## config.mk

```make
export PLATFORM = asap7
export DESIGN_NAME = mext_sequencer
export DESIGN_NICKNAME = d
export VERILOG_FILES = /design/src/rtl/mext_sequencer.sv
export SDC_FILE = /design/constraint.sdc
export NUM_CORES = 1
export LEC_CHECK = 0
export BUFFER_PORTS_ARGS = -buffer_cell BUFx2_ASAP7_75t_R
export CORE_MARGIN = 2.5
export CORE_UTILIZATION = 50
export CORNER = BC
export CTS_CLUSTER_SIZE = 16
export DETAILED_ROUTE_END_ITERATION = 10
export PLACE_DENSITY = 0.78
export SKIP_LAST_GASP = 1
export SYNTH_ARGS = -nofsm -noshare
export SYNTH_HDL_FRONTEND = slang
export SYNTH_SLANG_ARGS = --single-unit
```

## constraint.sdc

```tcl
# times in ps, capacitances in fF
create_clock -name clk -period 530 [get_ports clk]
set_input_delay 79.5 -clock clk [delete_from_list [all_inputs] [get_ports clk]]
set_output_delay 79.5 -clock clk [all_outputs]
set_load 10 [all_outputs]
```

## src/rtl/mext_sequencer.sv

```systemverilog
// Sequencer between the execute stage and an iterative multiply/divide unit.
// It stalls the pipeline while the unit runs, resolves trivial divides locally, and absorbs flushes.
`timescale 1ns/1ps
module mext_sequencer #(
  parameter int XLEN    = 32,
  parameter int MAX_LAT = 40,
  parameter int CNT_W   = 6
) (
  input  logic            clk,
  input  logic            rst,
  input  logic            op_valid_i,
  input  logic [4:0]      alu_op_i,
  input  logic [XLEN-1:0] src_a_i,
  input  logic [XLEN-1:0] src_b_i,
  input  logic            flush_i,
  output logic            unit_start_o,
  output logic [2:0]      unit_op_o,
  output logic [XLEN-1:0] unit_a_o,
  output logic [XLEN-1:0] unit_b_o,
  input  logic            unit_done_i,
  input  logic [XLEN-1:0] unit_result_i,
  output logic            stall_o,
  output logic            flagM_o,
  output logic [XLEN-1:0] result_m_o,
  output logic            busy_o,
  output logic            wdog_err_o
);

  typedef enum logic [2:0] {S_IDLE, S_ISSUE, S_WAIT, S_DONE, S_DRAIN} state_t;

  localparam logic [4:0]       OP_FIRST = 5'b01011;
  localparam logic [4:0]       OP_LAST  = 5'b10010;
  localparam logic [CNT_W-1:0] CNT_LAST = CNT_W'(MAX_LAT - 1);
  localparam logic [XLEN-1:0]  SMIN     = {1'b1, {(XLEN-1){1'b0}}};

  state_t          r_state;
  state_t          w_next;
  logic            r_start;
  logic            r_busy;
  logic            r_flag;
  logic            r_wdog;
  logic [2:0]      r_op;
  logic [XLEN-1:0] r_a;
  logic [XLEN-1:0] r_b;
  logic [XLEN-1:0] r_result;
  logic [CNT_W-1:0] r_cnt;

  logic            w_is_mop;
  logic            w_accept;
  logic [2:0]      w_op_idx;
  logic            w_b_zero;
  logic            w_ovf;
  logic            w_fast;
  logic [XLEN-1:0] w_fast_res;
  logic            w_timeout;
  logic            w_stall;
  logic            w_wait_done;
  logic            w_wait_tmo;
  logic            w_drain_tmo;

  assign w_is_mop    = (alu_op_i >= OP_FIRST) && (alu_op_i <= OP_LAST);
  assign w_op_idx    = 3'(alu_op_i - OP_FIRST);
  assign w_accept    = (r_state == S_IDLE) && op_valid_i && w_is_mop && !flush_i;
  assign w_b_zero    = (src_b_i == '0);
  assign w_ovf       = (src_a_i == SMIN) && (src_b_i == '1);
  assign w_timeout   = (r_cnt >= CNT_LAST);
  assign w_wait_done = (r_state == S_WAIT) && !flush_i && unit_done_i;
  assign w_wait_tmo  = (r_state == S_WAIT) && !flush_i && !unit_done_i && w_timeout;
  assign w_drain_tmo = (r_state == S_DRAIN) && !unit_done_i && w_timeout;

  // Divide-by-zero and signed overflow have architecturally fixed results, so skip the unit.
  always_comb begin
    w_fast     = 1'b0;
    w_fast_res = '0;
    case (w_op_idx)
      3'd4: begin
        if (w_b_zero) begin
          w_fast = 1'b1; w_fast_res = '1;
        end else if (w_ovf) begin
          w_fast = 1'b1; w_fast_res = SMIN;
        end else begin
          w_fast = 1'b0; w_fast_res = '0;
        end
      end
      3'd5: begin
        if (w_b_zero) begin
          w_fast = 1'b1; w_fast_res = '1;
        end else begin
          w_fast = 1'b0; w_fast_res = '0;
        end
      end
      3'd6: begin
        if (w_b_zero) begin
          w_fast = 1'b1; w_fast_res = src_a_i;
        end else if (w_ovf) begin
          w_fast = 1'b1; w_fast_res = '0;
        end else begin
          w_fast = 1'b0; w_fast_res = '0;
        end
      end
      3'd7: begin
        if (w_b_zero) begin
          w_fast = 1'b1; w_fast_res = src_a_i;
        end else begin
          w_fast = 1'b0; w_fast_res = '0;
        end
      end
      default: begin
        w_fast = 1'b0; w_fast_res = '0;
      end
    endcase
  end

  // Next-state decode and the combinational pipeline stall.
  always_comb begin
    w_next  = r_state;
    w_stall = 1'b0;
    case (r_state)
      S_IDLE: begin
        w_stall = w_accept;
        if (w_accept) w_next = w_fast ? S_DONE : S_ISSUE;
        else          w_next = S_IDLE;
      end
      S_ISSUE: begin
        w_stall = 1'b1;
        w_next  = flush_i ? S_DRAIN : S_WAIT;
      end
      S_WAIT: begin
        w_stall = 1'b1;
        if (flush_i)                        w_next = unit_done_i ? S_IDLE : S_DRAIN;
        else if (unit_done_i || w_timeout)  w_next = S_DONE;
        else                                w_next = S_WAIT;
      end
      S_DONE: begin
        w_stall = 1'b0;
        w_next  = S_IDLE;
      end
      S_DRAIN: begin
        // A younger M-op must wait until the abandoned operation leaves the unit.
        w_stall = op_valid_i && w_is_mop && !flush_i;
        if (unit_done_i || w_timeout) w_next = S_IDLE;
        else                          w_next = S_DRAIN;
      end
      default: begin
        w_stall = 1'b0;
        w_next  = S_IDLE;
      end
    endcase
  end

  // State register.
  always_ff @(posedge clk or negedge rst) begin
    if (!rst) r_state <= S_IDLE;
    else      r_state <= w_next;
  end

  // Registered outputs, operand latch, result capture and watchdog.
  always_ff @(posedge clk or negedge rst) begin
    if (!rst) begin
      r_start  <= 1'b0;
      r_busy   <= 1'b0;
      r_flag   <= 1'b0;
      r_wdog   <= 1'b0;
      r_op     <= 3'd0;
      r_a      <= '0;
      r_b      <= '0;
      r_result <= '0;
      r_cnt    <= '0;
    end else begin
      r_start <= (w_next == S_ISSUE);
      r_busy  <= (w_next == S_ISSUE) || (w_next == S_WAIT) || (w_next == S_DRAIN);
      r_flag  <= (w_next == S_DONE);
      if (w_accept) begin
        r_op <= w_op_idx;
        r_a  <= src_a_i;
        r_b  <= src_b_i;
      end
      if (r_state == S_ISSUE) r_cnt <= '0;
      else if (((r_state == S_WAIT) || (r_state == S_DRAIN)) && !w_timeout) r_cnt <= r_cnt + CNT_W'(1);
      if (w_wait_tmo || w_drain_tmo) r_wdog <= 1'b1;
      if (w_accept && w_fast) r_result <= w_fast_res;
      else if (w_wait_done)   r_result <= unit_result_i;
      else if (w_wait_tmo)    r_result <= '0;
    end
  end

  assign unit_start_o = r_start;
  assign unit_op_o    = r_op;
  assign unit_a_o     = r_a;
  assign unit_b_o     = r_b;
  assign stall_o      = w_stall;
  assign flagM_o      = r_flag;
  assign result_m_o   = r_result;
  assign busy_o       = r_busy;
  assign wdog_err_o   = r_wdog;

endmodule

```

==> run metrics, run 1 <==
Seq pwr share 0.326; Max clock buf depth 2; DR WL M3 1070 µm; status finished, final reports clean; final hold viol count 0; IO Port Bufs about 210; die height between 15 and 20 µm; Gate power share 0.547; largest net degree at the start of global routing between 60 and 70; Core Region 170 µm²; P_leak between 0.05 and 0.06 µW; Switch Pwr 743 µW; sequential share of the synthesized area 0.488; GPL Wtd Cong 0.579; clk slew on worst S/H paths between 20 and 25 ps; commonest non-fill, non-tap cell in the layout BUFx2; area leader, netlist DFFASRHQNx1; Area Growth Syn to Fin 25.3%; CTS tree built; top cell type's share of synthesized area 0.488; P_int around 870 µW; H-tree lvl count 3; Antenna Cells 0; routed len/inst between 2 and 2.5 µm; Top Layer Used M5; relative slew slack 0.266; vias per cell around 7; # Post-CTS Setup Buffers 0; first-pass GRT wire length between 3000 and 4000 µm; GRT Util Overall 0.0882; share of layout cells above drive strength 1 0.378; VDD IR max between 3 and 4 mV; setup TNS 0 ps; Crit Path Category reg2reg; clock buffer count from CTS 9; fin. max-slew vios 0; Initial Utilization 0.511; syn avg cell area between 0.1 and 0.15 µm²; Hold WC Path Type reg2reg; power density cells between 10,000 and 15,000 nW/µm²; unrepaired setup endpoints after global routing false; # hold bufs at CTS 0; final setup fails 0; Arr. time, crit path approximately 420 ps; fill cell count 956; post-DP HPWL ~1900 µm; vias in the first global route 6,362; I/O Pins 210; Required @ worst endpoint 576 ps; Die Width between 15 and 20 µm; number of cell rows 48; ANT nets after route 0; Final nets approximately 1,000; most area-consuming cells after synthesis DFFASRHQNx1, OA21x2, NAND2x1; Mapped Area between 80 and 90 µm²; final worst setup slack around 160 ps; Tcrit/Tclk final 0.705; DRT iter0 DRCs 228; most used cells in the layout excluding fill and tap cells BUFx2, INVx1, DFFASRHQNx1, TIEHIx1, OA21x2; CP startpoint kind flop; FF+latch count, synth approximately 110; Max Cap Viol 0; Die Area between 300 and 400 µm²; # DRC 0; CP max FO 35; M4 routed WL just under 400 µm; post-layout min period about 370 ps; Clk pwr share 0.127; Worst setup startpoint r_state[2]; routed vias around 7,000; DRT Pass-1 Iters 4; M2 WL about 800 µm; clock sink count approximately 110; worst hold start wdog_err_o; Slew @ Worst Pin approximately 230 ps; Sw Share 0.459; Synth cell types 34; pre-CTS setup slack 146 ps; Max Clock Skew about 4.4 ps; DRT Wirelength between 2000 and 2500 µm; Gates resized, CTS repair 0; CTS Root Cell BUFx4; synth warn 1; Peak Freq between 2 and 3 GHz; global-route congestion overflow total 0; Critical Path End Type flop; Cells after Synth 630; Clk Latency, worst-skew pair around 51 ps; Reg-to-Reg Start r_state[2]
[power by group through the flow]
stage | clock network [µW] | registers [µW] | logic [µW]
after floorplan | 0 | 529 | 697
after global placement | 0 | 536 | 884
after detailed placement | 0 | 536 | 888
after CTS | 207 | 527 | 890
after global routing | 217 | 533 | 913
final | 206 | 527 | 885
[per-layer routing]
layer / vias up / track usage
M3: 603 / 0.160
M2: 3714 / 0.185
M1: 2581 / -
M4: 146 / 0.0473
M6: 0 / 0
M7: - / 0
M5: 0 / 0.0432
[registers in the layout, summed over array words and instances, names as in the netlist]
name          cells
result_m_o       32
unit_b_o         32
flagM_o           1
busy_o            1
r_cnt             6
wdog_err_o        1
unit_start_o      1
unit_op_o         3
r_state           3
unit_a_o         32
[final cells by class]
| type | instances | area [µm²] | area share |
|---|---|---|---|
| well taps | 96 | 2.80 | 0.0257 |
| multi-input cells | 355 | 35.6 | 0.327 |
| flip-flops and latches | 112 | 42.5 | 0.390 |
| clock buffers | 16 | 2.17 | 0.0199 |
| tie cells | 112 | 4.90 | 0.0450 |
| inverters | 119 | 5.21 | 0.0478 |
| repair buffers | 214 | 15.8 | 0.145 |
[critical path, cell delays in order (launching register included)]
cell	delay [ps]
DFFASRHQNx1	71
INVx1	24
OR5x1	36
AOI221x1	12
BUFx3	33
AND4x1	60
BUFx3	38
NOR2x2	44
OA21x2	29
[cells in the mapped netlist (all sizes together)]
library cell / n
XNOR2: 3
AO22: 1
OR5: 8
MAJ: 1
BUF: 43
NAND2: 68
OAI21: 1
AOI22: 1
NOR3: 1
AOI221: 1
NAND3: 3
OR3: 40
AOI21: 3
OR4: 11
OA21: 99
XOR2: 3
DFFASRHQN: 112
AO32: 31
INV: 119
AO31: 1
AO221: 2
AND5: 4
AND3: 6
TIEHI: 1
AND4: 10
AO21: 37
NOR2: 10
AND2: 10
[stage by stage]
stage                     instance area, µm²  power, µW  instances   util  hold slack (ps)
after floorplan                         91.8       1230        741      -             35.9
after global placement                   107       1420       1008  0.628             37.7
after detailed placement                 107       1420       1008  0.628             37.3
after CTS                                109       1620       1024  0.641             37.9
after global routing                     109       1660       1024  0.641             39.4
final                                    109       1620       1024  0.641             37.9
[worst paths after layout]
path	to	slack (ps)	depth (start not counted)
setup / recovery	busy_o	156	8
hold / removal	wdog_err_o	38	1
setup reg to reg	busy_o	156	8
hold reg to reg	wdog_err_o	38	1
max in group asynchronous	busy_o	369	2
min in group asynchronous	unit_a_o[15]	64	1
[cells by family after synthesis]
logic type      count (synthesis)  share of synthesized area
buf+inv                       162                      0.103
simple gates                  171                      0.184
other cells                     1                   0.000503
xor+xnor                        6                     0.0111
fa+ha+maj                       1                    0.00151
flops                         112                      0.488
compound gates                177                      0.212
No activity file was read; power rests on OpenSTA's default activity.
==> run 2, diff against run 1 <==
--- a/config.mk
+++ b/config.mk
@@ -7,11 +7,11 @@
 export LEC_CHECK = 0
 export BUFFER_PORTS_ARGS = -buffer_cell BUFx2_ASAP7_75t_R
 export CORE_MARGIN = 2.5
-export CORE_UTILIZATION = 50
+export CORE_UTILIZATION = 48
 export CORNER = BC
 export CTS_CLUSTER_SIZE = 16
 export DETAILED_ROUTE_END_ITERATION = 10
-export PLACE_DENSITY = 0.78
+export PLACE_DENSITY = 0.79
 export SKIP_LAST_GASP = 1
 export SYNTH_ARGS = -nofsm -noshare
 export SYNTH_HDL_FRONTEND = slang
==> constraint.sdc (replaced) <==
# times in ps, capacitances in fF
create_clock -name clk -period 340 [get_ports clk]
set_input_delay 51 -clock clk [delete_from_list [all_inputs] [get_ports clk]]
set_output_delay 51 -clock clk [all_outputs]
set_load 10 [all_outputs]
==> run metrics, run 2 (synthesized netlist as in run 1, its figures left out) <==
vias per cell 6.96 (was 6.88); Final nets 1,041 (was 1,029); clk slew on worst S/H paths 23 ps (was 22 ps); Final Power 2460 µW (was 1620 µW); H-tree lvl count 3 (unchanged); clock sink count 112 (unchanged); IO Port Bufs 209 (unchanged); M4 routed WL 372 µm (was 390 µm); Antenna Cells 0 (unchanged); I/O Pins 210 (unchanged); routed vias 7,227 (was 7,044); Max Cap Viol 0 (unchanged); final hold viol count 0 (unchanged); Max clock buf depth 2 (unchanged); # Post-CTS Setup Buffers 0 (unchanged); Critical Path End Type primary output (was flop); P_leak 0.0562 µW (was 0.0555 µW); final setup fails 0 (unchanged); post-layout min period ~280 ps; unrepaired setup endpoints after global routing false (unchanged); DRT iter0 DRCs 274 (was 228); CTS Root Cell BUFx4 (unchanged); Register Area 42.5 µm² (unchanged); post-DP HPWL 2040 µm (was 1910 µm); Required @ worst endpoint 289 ps (was 576 ps); placed cells 1,022 (was 1,008); routed len/inst 2.48 µm (was 2.42 µm); Tcrit/Tclk final 0.813; status finished, final reports clean (unchanged); share of layout cells above drive strength 1 0.386 (was 0.378); DR WL M3 1150 µm (was 1070 µm); Gates resized, CTS repair 0 (unchanged); Slew @ Worst Pin 120 ps (was 235 ps); most used cells in the layout excluding fill and tap cells BUFx2, INVx1, DFFASRHQNx1, TIEHIx1, OA21x2 (unchanged); CTS tree built (unchanged); Clk Latency, worst-skew pair 50 ps (was 51 ps); power density cells 22,500 nW/µm² (was 14,900 nW/µm²); DRT Wirelength 2570 µm (was 2480 µm); Multi-input gate area 35.6 µm² (unchanged); CP max FO 7 (was 35); die height 18.5 µm (was 18.2 µm); Area Growth Syn to Fin 25.9% (was 25.3%); ANT nets after route 0 (unchanged); DRT Pass-1 Iters 4 (unchanged); Die Area 341 µm² (was 331 µm²); Arr. time, crit path 225 ps (was 420 ps); fin cells 1,038 (was 1,024); Hold WC Path Type in2async (was reg2reg); setup TNS 0 ps (unchanged); Initial Utilization 0.491 (was 0.511); Max Clock Skew 3.65 ps (was 4.43 ps); commonest non-fill, non-tap cell in the layout BUFx2 (unchanged); Crit Path Category reg2out (was reg2reg); Largest stage delay, worst path 61 ps (was 71 ps); number of cell rows 49 (was 48); vias in the first global route 6,260 (was 6,362); GRT Util Overall 0.0876 (was 0.0882); pre-CTS setup slack 72.4 ps (was 146 ps); fin. max-slew vios 0 (unchanged); fill cell count 1,020 (was 956); largest net degree at the start of global routing 52 (was 65); relative slew slack 0.625 (was 0.266); M2 WL 842 µm (was 815 µm); final worst setup slack 63.7 ps (was 156 ps); global-route congestion overflow total 0 (unchanged); # hold bufs at CTS 0 (unchanged); Worst Hold Margin 10.1 ps (was 37.9 ps); crit-path cells INVx1 > OR4x1 > AOI21x1 > AO21x1 > BUFx2 (was INVx1 > OR5x1 > AOI221x1 > BUFx3 > AND4x1 > BUFx3 > NOR2x2 > OA21x2); # DRC 0 (unchanged); VDD IR max 4.96 mV (was 3.44 mV); GPL Wtd Cong 0.561 (was 0.579); CP startpoint kind flop (unchanged); Peak Freq roughly 3.6 GHz; clock buffer count from CTS 9 (unchanged); Core Region 177 µm² (was 170 µm²); Die Width 18.5 µm (was 18.2 µm); CP max-delay cell DFFASRHQNx1 (unchanged); first-pass GRT wire length 3750 µm (was 3630 µm)
[run 2: worst paths after layout]
check / from / to / slack [ps] / depth (start not counted)
max in group asynchronous: rst / unit_a_o[15] / 240 / 2
min: rst / unit_b_o[9] / 10 / 1
min reg2reg: wdog_err_o / wdog_err_o / 38 / 1
max: r_state[1] / stall_o / 64 / 5
min in group clk: unit_done_i / wdog_err_o / 14 / 3
max reg2reg: r_state[2] / result_m_o[7] / 64 / 6
[run 2: where the power goes]
group | total [µW] | switching [µW] | internal, µW
combinational | 1380 | 901 | 478
clock | 260 | 158 | 102
sequential | 821 | 100 | 721
total | 2460 | 1160 | 1300
[run 2: layout make-up]
type | instances | area share
Clock buffer | 14 | 0.0132
Multi-Input combinational cell | 355 | 0.325
Clock inverter | 2 | 0.00146
Tap cell | 98 | 0.0261
Tie cell | 112 | 0.0447
Inverter | 119 | 0.0475
Timing Repair Buffer | 226 | 0.154
Sequential cell | 112 | 0.388
[run 2: worst max-delay path, delay by kind of cell (launching register included)]
family,cells,cell delay (ps)
simple gates,1,30
compound gates,2,33
buf+inv,2,49
flops,1,61
[run 2: metrics by stage]
stage          cell area, µm²  utilization
2_1_floorplan            91.8            -
6_report                  109        0.618
4_1_cts                   109        0.618
3_3_place_gp              108        0.609
5_1_grt                   109        0.618
3_5_place_dp              108        0.609
[run 2: per-layer routing]
metal  vias to the layer above  part of all wire  global-route usage
M7                           -                 0                   0
M6                           0                 0                   0
M5                           2             0.081              0.0437
M4                         157              0.14              0.0391
M3                         628              0.45               0.161
M2                        3835              0.33               0.188
M1                        2605                 -                   -
==> run 3, diff against run 2 <==
--- a/config.mk
+++ b/config.mk
@@ -7,11 +7,11 @@
 export LEC_CHECK = 0
 export BUFFER_PORTS_ARGS = -buffer_cell BUFx2_ASAP7_75t_R
 export CORE_MARGIN = 2.5
-export CORE_UTILIZATION = 48
+export CORE_UTILIZATION = 50
 export CORNER = BC
 export CTS_CLUSTER_SIZE = 16
 export DETAILED_ROUTE_END_ITERATION = 10
-export PLACE_DENSITY = 0.79
+export PLACE_DENSITY = 0.78
 export SKIP_LAST_GASP = 1
 export SYNTH_ARGS = -nofsm -noshare
 export SYNTH_HDL_FRONTEND = slang
==> constraint.sdc (replaced) <==
# times in ps, capacitances in fF
create_clock -name clk -period 255 [get_ports clk]
set_input_delay 38.25 -clock clk [delete_from_list [all_inputs] [get_ports clk]]
set_output_delay 38.25 -clock clk [all_outputs]
set_load 10 [all_outputs]
==> run metrics, run 3 (synthesized netlist as in run 1, its figures left out) <==
Antenna Cells 0 (unchanged); Clk Latency, worst-skew pair 50 ps (about the same); crit-path cells INVx1 > OR4x1 > AOI21x1 > AO21x1 > BUFx2 (unchanged); Die Area 331 µm² (was 341 µm²); Core Region 170 µm² (was 177 µm²); placed cells 1,026 (was 1,022); CTS Root Cell BUFx4 (unchanged); Max clock buf depth 2 (unchanged); Max Clock Skew 4.03 ps (was 3.65 ps); DRT Wirelength 2540 µm (was 2570 µm); Gates resized, CTS repair 0 (unchanged); I/O Pins 210 (unchanged); Crit Path Category reg2out (unchanged); post-DP HPWL 1960 µm (was 2040 µm); ANT nets after route 0 (unchanged); # DRC 0 (unchanged); Max Cap Viol 0 (unchanged); setup TNS 0 ps (unchanged); vias per cell 6.92 (was 6.96); clock buffer count from CTS 9 (unchanged); Tcrit/Tclk final 0.944; Arr. time, crit path 202 ps (was 225 ps); global-route congestion overflow total 0 (unchanged); GRT Util Overall 0.0882 (was 0.0876); Die Width 18.2 µm (was 18.5 µm); Worst Hold Margin 1.98 ps (was 10.1 ps); Required @ worst endpoint 217 ps (was 289 ps); vias in the first global route 6,332 (was 6,260); CP max FO 5 (was 7); Largest stage delay, worst path 46 ps (was 61 ps); CTS tree built (unchanged); CP max-delay cell DFFASRHQNx1 (unchanged); # hold bufs at CTS 2 (was 0); Crit path buffers/inverters 2 (unchanged); DRT Pass-1 Iters 4 (unchanged); commonest non-fill, non-tap cell in the layout BUFx2 (unchanged); final hold viol count 0 (unchanged); IO Port Bufs 209 (unchanged); clk slew on worst S/H paths 24 ps (was 23 ps); routed vias 7,444 (was 7,227); fill cell count 932 (was 1,020); fin. max-slew vios 0 (unchanged); clock sink count 112 (unchanged); DRT iter0 DRCs 278 (was 274); Initial Utilization 0.511 (was 0.491); pre-CTS setup slack 8.63 ps (was 72.4 ps); P_leak 0.0593 µW (was 0.0562 µW); unrepaired setup endpoints after global routing false (unchanged); status finished, final reports clean (unchanged); Final nets 1,080 (was 1,041); final worst setup slack 14.3 ps (was 63.7 ps); # Post-CTS Setup Buffers 0 (unchanged); Hold WC Path Type in2reg (was in2async); most used cells in the layout excluding fill and tap cells BUFx2, INVx1, DFFASRHQNx1, TIEHIx1, OA21x2 (unchanged); H-tree lvl count 3 (unchanged); Area Growth Syn to Fin 30.1% (was 25.9%); GPL Wtd Cong 0.595 (was 0.561); number of cell rows 48 (was 49); Peak Freq around 4.2 GHz; final setup fails 0 (unchanged); VDD IR max 7.18 mV (was 4.96 mV); post-layout min period roughly 240 ps; Final Util 0.665 (was 0.618); relative slew slack 0.596 (was 0.625); die height 18.2 µm (was 18.5 µm); first-pass GRT wire length 3610 µm (was 3750 µm); power density cells 29,800 nW/µm² (was 22,500 nW/µm²); Slew @ Worst Pin 129 ps (was 120 ps); routed len/inst 2.36 µm (was 2.48 µm); Critical Path End Type primary output (unchanged); fin cells 1,075 (was 1,038); share of layout cells above drive strength 1 0.411 (was 0.386); CP startpoint kind flop (unchanged); largest net degree at the start of global routing 68 (was 52); cell family with most CP delay flip-flops (unchanged)
run 3: path summary, 6_finish.rpt:
kind	startpoint	to	slack [ps]	cells past startpoint
setup / recovery	r_state[1]	stall_o	14	5
hold / removal	src_b_i[23]	unit_b_o[23]	2	2
setup reg to reg	r_state[2]	result_m_o[20]	27	7
hold reg to reg	wdog_err_o	wdog_err_o	38	1
max in group asynchronous	rst	unit_b_o[2]	195	3
min in group asynchronous	rst	result_m_o[18]	11	3
run 3: routing by layer:
| metal | GRT usage | wire [µm] | vias to the layer above |
|---|---|---|---|
| M1 | - | - | 2683 |
| M2 | 0.191 | 837 | 3891 |
| M3 | 0.159 | 1080 | 704 |
| M4 | 0.0394 | 372 | 164 |
| M5 | 0.0468 | 242 | 2 |
| M6 | 0 | 0 | 0 |
| M7 | 0 | 0 | - |
run 3: report_power, final:
group / switching [µW] / total, µW / internal (µW)
registers: 131 / 1090 / 962
logic: 1210 / 1850 / 647
clock network: 220 / 425 / 205
total: 1560 / 3370 / 1810
run 3: layout make-up:
class | count | area (µm²) | area share
Inverter | 119 | 5.21 | 0.0460
Tie cell | 112 | 4.90 | 0.0433
Clock buffer | 14 | 1.97 | 0.0174
Sequential cell | 112 | 42.5 | 0.375
Tap cell | 96 | 2.80 | 0.0247
Multi-Input combinational cell | 355 | 35.6 | 0.314
Timing Repair Buffer | 265 | 20.1 | 0.177
Clock inverter | 2 | 0.175 | 0.00155
run 3: metrics by stage:
stage / cell area [µm²] / total power, µW
floorplan: 91.8 / 2550
global placement: 109 / 2950
detailed placement: 109 / 2960
CTS: 111 / 3370
global route: 113 / 3460
finish: 113 / 3370
run 3: worst reg2reg max path, stage by stage, from the launching register on:
cell	delay [ps]
DFFASRHQNx1	46
INVx1	16
OR5x1	35
AOI221x1	16
AND4x1	39
BUFx6f	25
OR3x1	24
OA21x2	16
